### src/rtl/issue_wakeup_arb_pkg.sv
// Shared issue-stage widths for the wake-up arbiter and the wake-up history table.
package issue_wakeup_arb_pkg;
    localparam int ROB_W    = 4;
    localparam int VAL_W    = 32;
    localparam int NREQ_DEF = 4;

    typedef struct packed {
        logic [ROB_W-1:0] rob;
        logic [VAL_W-1:0] value;
    } wk_entry_t;
endpackage

### src/rtl/issue_wakeup_pick2.sv
// Combinational two-of-N picker: first two set mask bits scanning upward from start_i, wrapping.
module issue_wakeup_pick2 #(
    parameter int NREQ = 4,
    parameter int IW   = $clog2(NREQ)
) (
    input  logic [NREQ-1:0] mask_i,
    input  logic [IW-1:0]   start_i,
    output logic [NREQ-1:0] gnt_a_o,
    output logic            vld_a_o,
    output logic [NREQ-1:0] gnt_b_o,
    output logic            vld_b_o
);
    logic [IW-1:0] idx;

    always_comb begin
        gnt_a_o = '0;
        gnt_b_o = '0;
        vld_a_o = 1'b0;
        vld_b_o = 1'b0;
        idx     = '0;
        for (int k = 0; k < NREQ; k++) begin
            // NREQ is a power of two, so the IW-bit add wraps modulo NREQ
            idx = start_i + IW'(k);
            if (mask_i[idx]) begin
                if (!vld_a_o) begin
                    gnt_a_o[idx] = 1'b1;
                    vld_a_o      = 1'b1;
                end else if (!vld_b_o) begin
                    gnt_b_o[idx] = 1'b1;
                    vld_b_o      = 1'b1;
                end
            end
        end
    end
endmodule

### src/rtl/issue_wakeup_arb.sv
// Wake-up arbiter: one skid entry per requester, up to two registered wake-ups per cycle.
// Define ISSUE_WAKEUP_ARB_FIXED_PRIO_EN for fixed priority (requester 0 highest) instead of round-robin.
module issue_wakeup_arb
    import issue_wakeup_arb_pkg::*;
#(
    parameter int NREQ = NREQ_DEF
) (
    input  logic                  clk,
    input  logic                  resetn,
    input  logic                  flush,
    input  logic [NREQ-1:0]       req_valid,
    input  logic [NREQ*ROB_W-1:0] req_rob,
    input  logic [NREQ*VAL_W-1:0] req_value,
    output logic [NREQ-1:0]       req_ready,
    output logic                  wea,
    output logic [ROB_W-1:0]      dina_rob,
    output logic [VAL_W-1:0]      dina_value,
    output logic                  web,
    output logic [ROB_W-1:0]      dinb_rob,
    output logic [VAL_W-1:0]      dinb_value
);
    localparam int IW = $clog2(NREQ);

    logic [NREQ-1:0] ent_vld;
    wk_entry_t       ent [NREQ];
    logic [NREQ-1:0] pk_a, pk_b, grant, xfer;
    logic            pk_a_vld, pk_b_vld;
    logic [IW-1:0]   start;

    function automatic logic [IW-1:0] oh2idx(input logic [NREQ-1:0] oh);
        logic [IW-1:0] r;
        r = '0;
        for (int i = 0; i < NREQ; i++) begin
            if (oh[i]) r = IW'(i);
        end
        return r;
    endfunction

    issue_wakeup_pick2 #(.NREQ(NREQ), .IW(IW)) u_pick2 (
        .mask_i  (ent_vld),
        .start_i (start),
        .gnt_a_o (pk_a),
        .vld_a_o (pk_a_vld),
        .gnt_b_o (pk_b),
        .vld_b_o (pk_b_vld)
    );

    // Flush suppresses all grants and blocks new transfers for that cycle
    assign grant     = flush ? '0 : (pk_a | pk_b);
    assign req_ready = flush ? '0 : (~ent_vld | grant);
    assign xfer      = req_valid & req_ready;

`ifdef ISSUE_WAKEUP_ARB_FIXED_PRIO_EN
    assign start = '0;
`else
    logic [IW-1:0] ptr_q, ptr_d;

    assign start = ptr_q;

    always_comb begin
        ptr_d = ptr_q;
        if (!flush && pk_b_vld) begin
            ptr_d = oh2idx(pk_b) + IW'(1);
        end else if (!flush && pk_a_vld) begin
            ptr_d = oh2idx(pk_a) + IW'(1);
        end
    end

    always_ff @(posedge clk) begin
        if (!resetn) ptr_q <= '0;
        else         ptr_q <= ptr_d;
    end
`endif

    generate
        for (genvar gi = 0; gi < NREQ; gi++) begin : g_ent
            logic      vld_q, vld_d;
            wk_entry_t dat_q, dat_d;

            always_comb begin
                vld_d = vld_q;
                dat_d = dat_q;
                if (flush) begin
                    vld_d = 1'b0;
                end else if (xfer[gi]) begin
                    // a granted entry may be refilled in the same cycle
                    vld_d = 1'b1;
                    dat_d.rob   = req_rob[gi*ROB_W +: ROB_W];
                    dat_d.value = req_value[gi*VAL_W +: VAL_W];
                end else if (grant[gi]) begin
                    vld_d = 1'b0;
                end
            end

            always_ff @(posedge clk) begin
                if (!resetn) begin
                    vld_q <= 1'b0;
                    dat_q <= '0;
                end else begin
                    vld_q <= vld_d;
                    dat_q <= dat_d;
                end
            end

            assign ent_vld[gi] = vld_q;
            assign ent[gi]     = dat_q;
        end
    endgenerate

    logic      wea_q, wea_d, web_q, web_d;
    wk_entry_t pa_q, pa_d, pb_q, pb_d;

    always_comb begin
        wea_d = pk_a_vld & ~flush;
        web_d = pk_b_vld & ~flush;
        pa_d  = pa_q;
        pb_d  = pb_q;
        if (wea_d) pa_d = ent[oh2idx(pk_a)];
        if (web_d) pb_d = ent[oh2idx(pk_b)];
    end

    always_ff @(posedge clk) begin
        if (!resetn) begin
            wea_q <= 1'b0;
            web_q <= 1'b0;
            pa_q  <= '0;
            pb_q  <= '0;
        end else begin
            wea_q <= wea_d;
            web_q <= web_d;
            pa_q  <= pa_d;
            pb_q  <= pb_d;
        end
    end

    assign wea        = wea_q;
    assign dina_rob   = pa_q.rob;
    assign dina_value = pa_q.value;
    assign web        = web_q;
    assign dinb_rob   = pb_q.rob;
    assign dinb_value = pb_q.value;
endmodule

### config.mk
export PLATFORM = asap7
export DESIGN_NAME = issue_wakeup_arb
export DESIGN_NICKNAME = d
export VERILOG_FILES = /design/src/rtl/issue_wakeup_arb_pkg.sv /design/src/rtl/issue_wakeup_pick2.sv /design/src/rtl/issue_wakeup_arb.sv
export SDC_FILE = /design/constraint.sdc
export NUM_CORES = 1
export LEC_CHECK = 0
export BUFFER_PORTS_ARGS = -buffer_cell BUFx2_ASAP7_75t_R
export CAP_MARGIN = 20
export CORE_AREA = 1 1 22.8 17.6
export CORNER = WC
export CTS_BUF_LIST = BUFx4_ASAP7_75t_R
export CTS_CLUSTER_DIAMETER = 40
export DETAILED_ROUTE_END_ITERATION = 8
export DIE_AREA = 0 0 23.8 18.6
export PLACE_DENSITY = 0.84
export SYNTH_ARGS = -nofsm -noshare
export SYNTH_HDL_FRONTEND = slang
export SYNTH_SLANG_ARGS = --single-unit
### constraint.sdc
# times in ps, capacitances in fF
create_clock -name clk -period 1320 [get_ports clk]
set_clock_uncertainty 15 [all_clocks]
set_input_delay 66 -clock clk [delete_from_list [all_inputs] [get_ports clk]]
set_output_delay 66 -clock clk [all_outputs]
set_load 5 [all_outputs]
**Word level (Yosys, flattened, before mapping)**

Cells that the tools add are included.

- Bits in registers: 224
- Latch bits: 0
- RAM bits: 0
- Memory bits (read-only): 0
- Memories kept: 0

- Add/subtract/negate cells: 5
- Multipliers: 0
- Divide/modulo/power cells: 0
- Order comparisons: 10
- Equal/unequal tests: 0
- Shift operators: 0
- Multiplexer cells: 70
- Bitwise gates (word level): 15
- Reductions and logical operators: 17

Operators with widths:

| cell | number |
|---|---|
| $bmux W36 S2 | 2 |
| $mux W36 | 4 |
| $mux W4 | 17 |
| $mux W1 | 28 |
| $or A4 B4 Y4 | 7 |
| $mux W2 | 11 |
| $lt A2 B3 Y1 const B | 4 |
| $reduce_bool A2 Y1 | 5 |
| $bmux W1 S2 | 4 |
| $demux W1 S2 | 4 |
| $ge A2 B1 Y1 const B | 4 |
| $reduce_and A2 Y1 | 4 |
| $add A2 B1 Y2 const B | 3 |
| $ge A3 B3 Y1 const B | 2 |
| $logic_and A1 B1 Y1 | 6 |
| $not A2 Y3 | 2 |
| $add A2 B2 Y2 const B | 2 |
| $and A4 B4 Y4 | 1 |
| $not A4 Y4 | 1 |
| $and A1 B1 Y1 | 2 |
| $not A1 Y1 | 2 |
| $reduce_or A2 Y1 | 1 |
| $logic_not A1 Y1 | 1 |

**Longest topological paths before layout**

Gate-level depths: netlist (run 1).

- Word-level depth: 23
- Depth in mapped cells: 12
- Mapped depth without buffers: 7

**By module**

A second synthesis (run 1) with hierarchy kept.

- Cells, all modules: 1529
- Area, all modules: 185.079 µm²

Modules (own cells, without submodules):

| module | instances | cells each | area each (µm²) | seq. area each (µm²) |
|---|---|---|---|---|
| issue_wakeup_arb | 1 | 1467 | 179.101 | 65.318 |
| issue_wakeup_pick2 | 1 | 62 | 5.978 | 0.000 |

**Worst setup path before layout (run 1)**

No wires, ideal clock.

- Path type: reg2reg
- From: register g_ent[2].vld_q
- To: register pb_q (netlist bit dinb_rob[2])
- Library setup time: 29.8 ps
- Arrival: 470.8 ps
- Data required time: 1275.2 ps
- Path slack: 804.4 ps
- Stages on the path, launching flop included: 9
- Buffers on the path: 2
- Period minus slack after synthesis: 515.6 ps
- Path through: DFFHQNx1 -> BUFx2 -> OA21x2 -> OA21x2 -> OR3x1 -> INVx1 -> AND3x4 -> BUFx2 -> AO221x1

- Cells in the longest elaborated chain, start to end: 21
- Elaborated cells between the ends (all ways): 36
- Those cells by class: mux (32); bitwise (4)

Ends and longest elaborated chain:

| what | RTL line | RTL |
|---|---|---|
| start: declaration | issue_wakeup_arb.sv:77 | `logic vld_q, vld_d;` |
| start signal: assignment | issue_wakeup_arb.sv:100 | `vld_q <= vld_d;` |
| $bmux W1 S2 | issue_wakeup_pick2.sv:24 | `if (mask_i[idx]) begin` |
| $mux W1 (not written as such) | issue_wakeup_pick2.sv:24 |  |
| $mux W1 | issue_wakeup_pick2.sv:24 |  |
| $mux W4 | issue_wakeup_pick2.sv:25 | `if (!vld_a_o) begin` |
| $mux W4 | issue_wakeup_pick2.sv:24 |  |
| $or A4 B4 Y4 (no line) | - |  |
| $mux W4 | issue_wakeup_pick2.sv:28 | `end else if (!vld_b_o) begin` |
| $mux W4 | issue_wakeup_pick2.sv:25 |  |
| [... 3 more ...] | - |  |
| $mux W4 | issue_wakeup_pick2.sv:25 |  |
| $mux W4 | issue_wakeup_pick2.sv:24 |  |
| $mux W1 | issue_wakeup_arb.sv:34 | `if (oh[i]) r = IW'(i);` |
| $mux W2 (2 in series) | issue_wakeup_arb.sv:34 |  |
| $mux W2 | issue_wakeup_arb.sv:119 | `if (web_d) pb_d = ent[oh2idx(pk_b)];` |
| $not A2 Y3 (not written as such) | issue_wakeup_arb.sv:119 |  |
| $bmux W36 S2 | issue_wakeup_arb.sv:119 |  |
| $mux W36 (not written as such) (2 in series) | issue_wakeup_arb.sv:119 |  |
| end signal: assignment | issue_wakeup_arb.sv:132 | `pb_q <= pb_d;` |
| end: declaration | issue_wakeup_arb.sv:111 | `wk_entry_t pa_q, pa_d, pb_q, pb_d;` |

Parallel ways exist; a longest one is shown, timed or not. The select of a mux whose other input is x is not followed.
A chain may end at the register's enable or synchronous reset.

**Worst setup path after layout (run 1)**

- From: register g_ent[3].vld_q
- To: register g_ent[1].dat_q (netlist bit ent[79])

- Cells in the longest elaborated chain, start to end: 19
- Elaborated cells between the ends (all ways): 41
- Those cells by class: mux (32); bitwise (8); reduce/logical (1)

Ends and longest elaborated chain:

| what | RTL line | RTL |
|---|---|---|
| start: declaration | issue_wakeup_arb.sv:77 |  |
| start signal: assignment | issue_wakeup_arb.sv:100 |  |
| $bmux W1 S2 | issue_wakeup_pick2.sv:24 |  |
| $mux W1 (not written as such) | issue_wakeup_pick2.sv:24 |  |
| $mux W1 | issue_wakeup_pick2.sv:24 |  |
| $mux W4 | issue_wakeup_pick2.sv:25 |  |
| $mux W4 | issue_wakeup_pick2.sv:24 |  |
| $or A4 B4 Y4 (no line) | - |  |
| $mux W4 | issue_wakeup_pick2.sv:28 |  |
| $mux W4 | issue_wakeup_pick2.sv:25 |  |
| [... 3 more ...] | - |  |
| $mux W4 | issue_wakeup_pick2.sv:25 |  |
| $mux W4 | issue_wakeup_pick2.sv:24 |  |
| $or A4 B4 Y4 * | issue_wakeup_arb.sv:49 | `assign grant = flush ? '0 : (pk_a \| pk_b);` |
| $mux W4 * | issue_wakeup_arb.sv:49 |  |
| $or A4 B4 Y4 * | issue_wakeup_arb.sv:50 | `assign req_ready = flush ? '0 : (~ent_vld \| grant);` |
| $mux W4 * | issue_wakeup_arb.sv:50 |  |
| $and A4 B4 Y4 * | issue_wakeup_arb.sv:51 | `assign xfer = req_valid & req_ready;` |
| $reduce_and A2 Y1 (no line) * | - |  |
| end signal: assignment | issue_wakeup_arb.sv:101 | `dat_q <= dat_d;` |
| end: declaration | issue_wakeup_arb.sv:78 | `wk_entry_t dat_q, dat_d;` |

Every way passes the cells marked *; elsewhere a longest branch is shown, timed or not. The select of a mux whose other input is x is not followed.

==> impl_metrics.toml, run 1 <==
[place]
place_ws_ps = 510
place_congestion = 0.550
port_buffers = 228
post_dp_cell_area_um2 = 176
dp.final_hpwl_um = 2850

[run]
cap_violations = 0

[synthesis]
yosys-top-cells-area = "DFFHQNx1 37%, OA211x2 13%, BUFx2 8.5%"
syn_avg_cell_area_um2 = 0.129
synth_top_cell_area_share_pct = 37.0
synth.distinct_cells = 34
synthXorXnorAreaFrac_pct = 0.0910
synth_comb_area_leader = "compound AO/OA/AOI/OAI gates"
synthAdderAreaFrac_pct = 0.223
synth_compound_area_share_pct = 31.8
synthCells = 1367
synth-main-ff-cell = "DFFHQNx1"
synth_fp_nets = 1518
yosysSeqAreaShare_pct = 37.0
synth_area_leader_cell = "DFFHQNx1"
synth.cell_area_um2 = 176
synth_warnings = 1
async_flop_share_pct = 0
synth-simple-area-share_pct = 16.0
synth-seq-cells = 224

[setup_path]
reg2reg_slack_ps = 494
path_buf_inv = 2
r2r-start = "g_ent[3].vld_q$_SDFFE_PP0P_"
cp.arrival_ps = 940
reg2reg_depth = 8
critPathLaunchType = "register"
slowest_delay_ps = 167
required_ps = 1433
path_max_fanout = 48
cp_cell_sequence = "INVx2, AND3x1, OA21x2, OAI21x1, AO211x2, BUFx5, NAND2x1, OA211x2"
cpLargestDelayFamily = "compound AO/OA/AOI/OAI gates"
cpMaxStageDelayCell = "DFFHQNx1"
crit_type = "register to register"
r2r-end = "ent[79]$_SDFFE_PN0P_"
end_kind = "register"

[clock_network]
postCtsSetupBuffers = 0
clkSinkCount = 224
worstSkewPairLatency_ps = 139
ctsResizeCount = 0
numCtsBuffers = 40
cts_max_level = 2
clockBufferDepth = 3
tritoncts = "done"
clk_pin_slew_worst_paths_ps = 28
cts_root_buf = "BUFx4"

[detailed_routing]
drt_wl_total_um = 4710
drc = 0
drt_first_pass_iters = 4
routed_via_density = 7.79
wl_per_cell_um = 2.59
routed-via-count = 14200
drt_iter0_markers = 381
ant_nets = 0

[timing]
fin_tns_setup_ps = 0
max_freq_mhz = 1210
rsz0062_at_grt = "false"
drv_slew = 0
slew_headroom_pct = 17.3
min_period_ps = 826
worst_pin_slew_ps = 265
fin_ws_ps = 494
hold_viol = 0
setup_viol = 0
fin_crit_sh_pct = 62.6

[floorplan]
core.rowCount = 61
fp.coreArea_um2 = 358
fp.dieW_um = 23.8
start_util_pct = 49.2
chipHeight_um = 18.6
ios = 229
dieArea_um2 = 443

[layout]
area.growth.synth_to_final_pct = 15.4
final_util_pct = 56.8
antenna_cells = 0
fin_area_um2 = 204
final_nets = 1826
drive_gt1_share_pct = 56.0

[grt]
grt_start_max_net_pins = 77
grt-ovfl-total = 0
grt_pass1_wl_um = 7050
grt_pass1_vias = 13200
grt_usage_pct = 12.4

[pwr]
ir_drop_mv = 1.03
power.switching_w = 0.000107
p_leak_nw = 2480
p_int_w = 0.000274
power_w = 0.000384
power_density_nw_per_um2 = 1880
switching_share_pct = 28.0
clkPwrFrac_pct = 30.8
comb_power_share_pct = 22.0
seqPwrFrac_pct = 47.2

[hold_path]
whs_path_depth = 4
hp-start = "req_value[118]"
hold_path.class = "input pin to register"
hold_end = "ent[22]$_SDFFE_PN0P_"

[outcome]
status = "completed"
-- final cells by class --
class | instances | area [µm²]
Fill cell | 1617 | 155
Multi-Input combinational cell | 779 | 84.8
Sequential cell | 224 | 65.3
Timing Repair Buffer | 545 | 39.9
Clock buffer | 55 | 5.61
Inverter | 85 | 3.79
Tap cell | 122 | 3.56
Clock inverter | 9 | 0.539
-- synthesized netlist by cell type, types with 2 or more instances --
cell type	number
DFFHQNx1	224
BUFx2	206
OA211x2	200
NAND2x1	170
INVx1	82
AND2x2	66
AO21x1	62
BUFx3	59
AO221x1	58
OAI21x1	40
OR2x2	38
AOI211x1	37
AOI21x1	22
AND3x1	21
AO22x1	18
OA21x2	17
BUFx6f	9
OR3x1	8
NOR2x1	4
BUFx12f	3
INVx2	3
MAJx2	3
NAND2x2	3
AO211x2	2
BUFx4f	2
NOR2x2	2
-- logic make-up after synthesis --
family / after synthesis
compound gates: 459
fa+ha+maj: 3
simple gates: 316
flops: 224
buf+inv: 364
xor+xnor: 1
-- per-stage QoR --
step | hold WS [ps] | cells
finish | 11.6 | 1819
global route | 0.0501 | 1819
global placement | 70.7 | 1455
CTS | 2.54 | 1818
floorplan | 63.1 | 1367
detailed placement | 69.6 | 1455
-- routing by layer --
metal / share of wire (%) / vias to the layer above / routed length, µm / GRT usage (%)
M3: 48 / 1220 / 2260 / 25.2
M6: 0.021 / 0 / 1 / 0
M1: - / 5248 / - / -
M4: 13 / 206 / 634 / 4.04
M5: 3.6 / 2 / 168 / 2.83
M7: 0 / - / 0 / 0
M2: 35 / 7493 / 1640 / 28.4
-- registers in the layout, indices dropped and copies added, names as in the netlist --
| name | count |
|---|---|
| dina_rob | 4 |
| web | 1 |
| wea | 1 |
| dinb_rob | 4 |
| ptr_q | 2 |
| dinb_value | 32 |
| ent | 144 |
| dina_value | 32 |
| g_ent.vld_q | 4 |
-- power groups by stage --
stage / clock (W) / sequential [W] / combinational (W)
finish: 0.000118 / 0.000181 / 0.0000844
global route: 0.000124 / 0.000182 / 0.0000875
CTS: 0.000118 / 0.000181 / 0.0000831
detailed placement: 0 / 0.000186 / 0.0000712
global placement: 0 / 0.000186 / 0.0000704
floorplan: 0 / 0.000184 / 0.0000672
-- worst max path at each step --
stage                                           start  cells after the start                  endpoint
after CTS                 g_ent[3].vld_q$_SDFFE_PP0P_                      8      ent[79]$_SDFFE_PN0P_
after detailed placement  g_ent[3].vld_q$_SDFFE_PP0P_                      7      ent[76]$_SDFFE_PN0P_
after global placement    g_ent[3].vld_q$_SDFFE_PP0P_                      7      ent[85]$_SDFFE_PN0P_
final                     g_ent[3].vld_q$_SDFFE_PP0P_                      8      ent[79]$_SDFFE_PN0P_
after global routing      g_ent[3].vld_q$_SDFFE_PP0P_                      8      ent[83]$_SDFFE_PN0P_
after floorplan           g_ent[2].vld_q$_SDFFE_PP0P_                      8  dinb_rob[2]$_SDFFE_PN0P_
-- cells in the final DEF (no fill, tap or decap), types with 3 or more instances in the layout --
| cell | n |
|---|---|
| AO22x1 | 18 |
| BUFx2 | 538 |
| AND3x1 | 21 |
| NAND2x2 | 3 |
| BUFx4 | 55 |
| BUFx3 | 3 |
| NOR2x1 | 4 |
| INVx1 | 81 |
| MAJx2 | 3 |
| AND2x2 | 66 |
| AOI211x1 | 37 |
| OAI21x1 | 40 |
| OA21x2 | 17 |
| NAND2x1 | 170 |
| AO221x1 | 56 |
| OR3x1 | 8 |
| OR2x2 | 38 |
| AOI21x1 | 22 |
| BUFx5 | 4 |
| DFFHQNx1 | 224 |
| AO21x1 | 61 |
| OA211x2 | 200 |
| INVx2 | 11 |
-- repair_timing --
item,in CTS,in global routing
endpoints found under the hold margin,148,1
endpoints found under the setup margin,0,0
hold buffers,299,1
-- tightest hold or removal path, delay by kind of cell --
kind | cells | cell delay, ps
AOI/OAI and AO/OA | 1 | 46
buffers and inverters | 3 | 75
Power figures use the tool's default switching activity.
==> run 2: changes to the inputs <==
PLACE_DENSITY = 0.87   (was 0.84)
clock period = 680 ps   (was 1320 ps; I/O delays follow)
==> run 2 against run 1 <==
Net effect: count of clock-buffer cells in the layout decreased by 4; via count is 11% higher; cell count grew 13%; sequential share of layout area down 2.5 points; sequential cell count is the same; worst hold slack got worse by 8.6 ps; die area unchanged; worst setup slack got worse by 480 ps; clock power is 93% higher; largest cell class unchanged.
==> impl_metrics.toml, run 2 (synthesis gave the netlist of run 1 again) <==
[pwr]
switching_share_pct = 29.0
seqPwrFrac_pct = 45.8
power_density_nw_per_um2 = 3460
p_leak_nw = 2820
ir_drop_mv = 1.70
power.switching_w = 0.000222
comb_power_share_pct = 24.3
p_int_w = 0.000540
clkPwrFrac_pct = 29.8

[detailed_routing]
drt_iter0_markers = 369
drt_first_pass_iters = 4
routed_via_density = 7.69
routed-via-count = 15800
drc = 0
ant_nets = 0
drt_wl_total_um = 5190
wl_per_cell_um = 2.53

[setup_path]
cp.arrival_ps = 617
path_max_fanout = 19
r2r-start = "ptr_q[0]$_SDFFE_PN0P_"
r2r-end = "ent[122]$_SDFFE_PN0P_"
end_kind = "primary output"
critPathLaunchType = "register"
reg2reg_depth = 9
required_ps = 631
crit_type = "register to primary output"
reg2reg_slack_ps = 47

[outcome]
status = "completed"

[timing]
setup_viol = 0
drv_slew = 0
worst_pin_slew_ps = 283
slew_headroom_pct = 11.7
fin_crit_sh_pct = 97.9
min_period_ps = 666
hold_viol = 0
max_freq_mhz = 1500

[floorplan]
chipHeight_um = 18.6
fp.coreArea_um2 = 358
dieArea_um2 = 443
ios = 229
fp.dieW_um = 23.8
start_util_pct = 49.2
core.rowCount = 61

[layout]
drive_gt1_share_pct = 61.4
largest_reg_flops = 144
seq_area_um2 = 65.3
instances_no_fill = 2054
layout.cells.most_common = "BUFx2"
nFillCells = 1475
multiInputGateArea_um2 = 84.8
final_cell_mix = "756 x BUFx2, 222 x DFFHQNx1, 200 x OA211x2, 170 x NAND2x1, 81 x INVx1"
final_nets = 2058
fin_area_um2 = 221
area.growth.synth_to_final_pct = 25.4
antenna_cells = 0

[clock_network]
clockBufferDepth = 3
numCtsBuffers = 39
cts_root_buf = "BUFx4"
clk_pin_slew_worst_paths_ps = 29
worstSkewPairLatency_ps = 144
clkSinkCount = 224
tritoncts = "done"
cts_max_level = 2

[grt]
grt_pass1_wl_um = 7160
m3_usage_pct = 25.3
grt_pass1_vias = 13400
use_m2_pct = 29.6
grt_usage_pct = 12.6
grt_start_max_net_pins = 84
top_usage_layer = "M2"
grt-ovfl-total = 0
grt_use_m4_pct = 3.81

[place]
place_congestion = 0.575
dp.final_hpwl_um = 2910
post_dp_cell_area_um2 = 177
port_buffers = 228
dp_cells = 1473

[hold_path]
whs_path_depth = 3
hp-start = "flush"
hold_path.class = "input pin to register"
hold_end = "wea$_SDFF_PN0_"

[run]
cap_violations = 0
-- run 2: cell types whose count changed in the layout (fill, tap and decap cells not counted) --
cell,delta
DFFHQNx1,-2
BUFx4,-4
BUFx6f,+8
DFFHQNx2,+2
INVx2,+6
BUFx2,+218
BUFx3,+7
-- run 2: per-layer routing --
metal	up-vias	routed length (µm)
M1	5715	-
M2	8263	1690
M3	1578	2550
M4	224	753
M5	7	196
M6	0	2
M7	-	0
-- run 2: worst max-delay path, cell delays in order (launching register included) --
cell and delay (ps):
DFFHQNx1 120, BUFx2 65, AO21x1 37, AO32x1 49, OAI21x1 29, BUFx3 62
AND2x2 47, NOR2x1 17, BUFx2 49
-- run 2: worst max path at each step --
stage                     slack [ps]  cells past startpoint                         from                     endpoint
final                             14                      8  g_ent[2].vld_q$_SDFFE_PP0P_                 req_ready[1]
after global placement            78                      6  g_ent[3].vld_q$_SDFFE_PP0P_   dinb_value[8]$_SDFFE_PN0P_
after detailed placement          64                      6  g_ent[3].vld_q$_SDFFE_PP0P_  dinb_value[14]$_SDFFE_PN0P_
after global routing              -1                      8  g_ent[2].vld_q$_SDFFE_PP0P_                 req_ready[1]
after floorplan                  164                      8  g_ent[2].vld_q$_SDFFE_PP0P_     dinb_rob[2]$_SDFFE_PN0P_
after CTS                          8                      8  g_ent[3].vld_q$_SDFFE_PP0P_                 req_ready[1]
-- run 2: final cells by class --
cell class	instances	area share (%)
clock buffer	51	2.35
clock inverter	15	0.402
inverter	85	1.71
multi-input combinational	779	38.3
sequential	224	29.5
tap	122	1.61
timing repair buffer	778	26.1
-- run 2: stage by stage --
step	TNS (ps)	hold slack [ps]	power, W	utilization (%)	worst slack, ps
2_1_floorplan	0	31.1	0.000485	-	164
3_5_place_dp	0	64.7	0.000499	49.5	63.7
5_1_grt	-0.986	-3.23	0.000781	61.7	-0.986
3_3_place_gp	0	64.1	0.000497	49.5	77.6
4_1_cts	0	-72.4	0.000737	57.5	8.10
6_report	0	3.00	0.000765	61.7	14.2
-- run 2: power groups by stage --
stage          Sequential [W]  Combinational (W)  Clock [W]
2_1_floorplan        0.000356           0.000129          0
3_5_place_dp         0.000360           0.000139          0
6_report             0.000350           0.000186   0.000228
5_1_grt              0.000351           0.000192   0.000238
3_3_place_gp         0.000360           0.000138          0
4_1_cts              0.000350           0.000164   0.000224
-- run 2: repair_timing --
| item | CTS | global route |
|---|---|---|
| pin swaps | 0 | 0 |
| setup buffers | 0 | 7 |
| resized for setup | 2 | 1 |
| setup endpoints to repair | 1 | 1 |
| endpoints found under the hold margin | 149 | 108 |
| hold buffers | 309 | 199 |
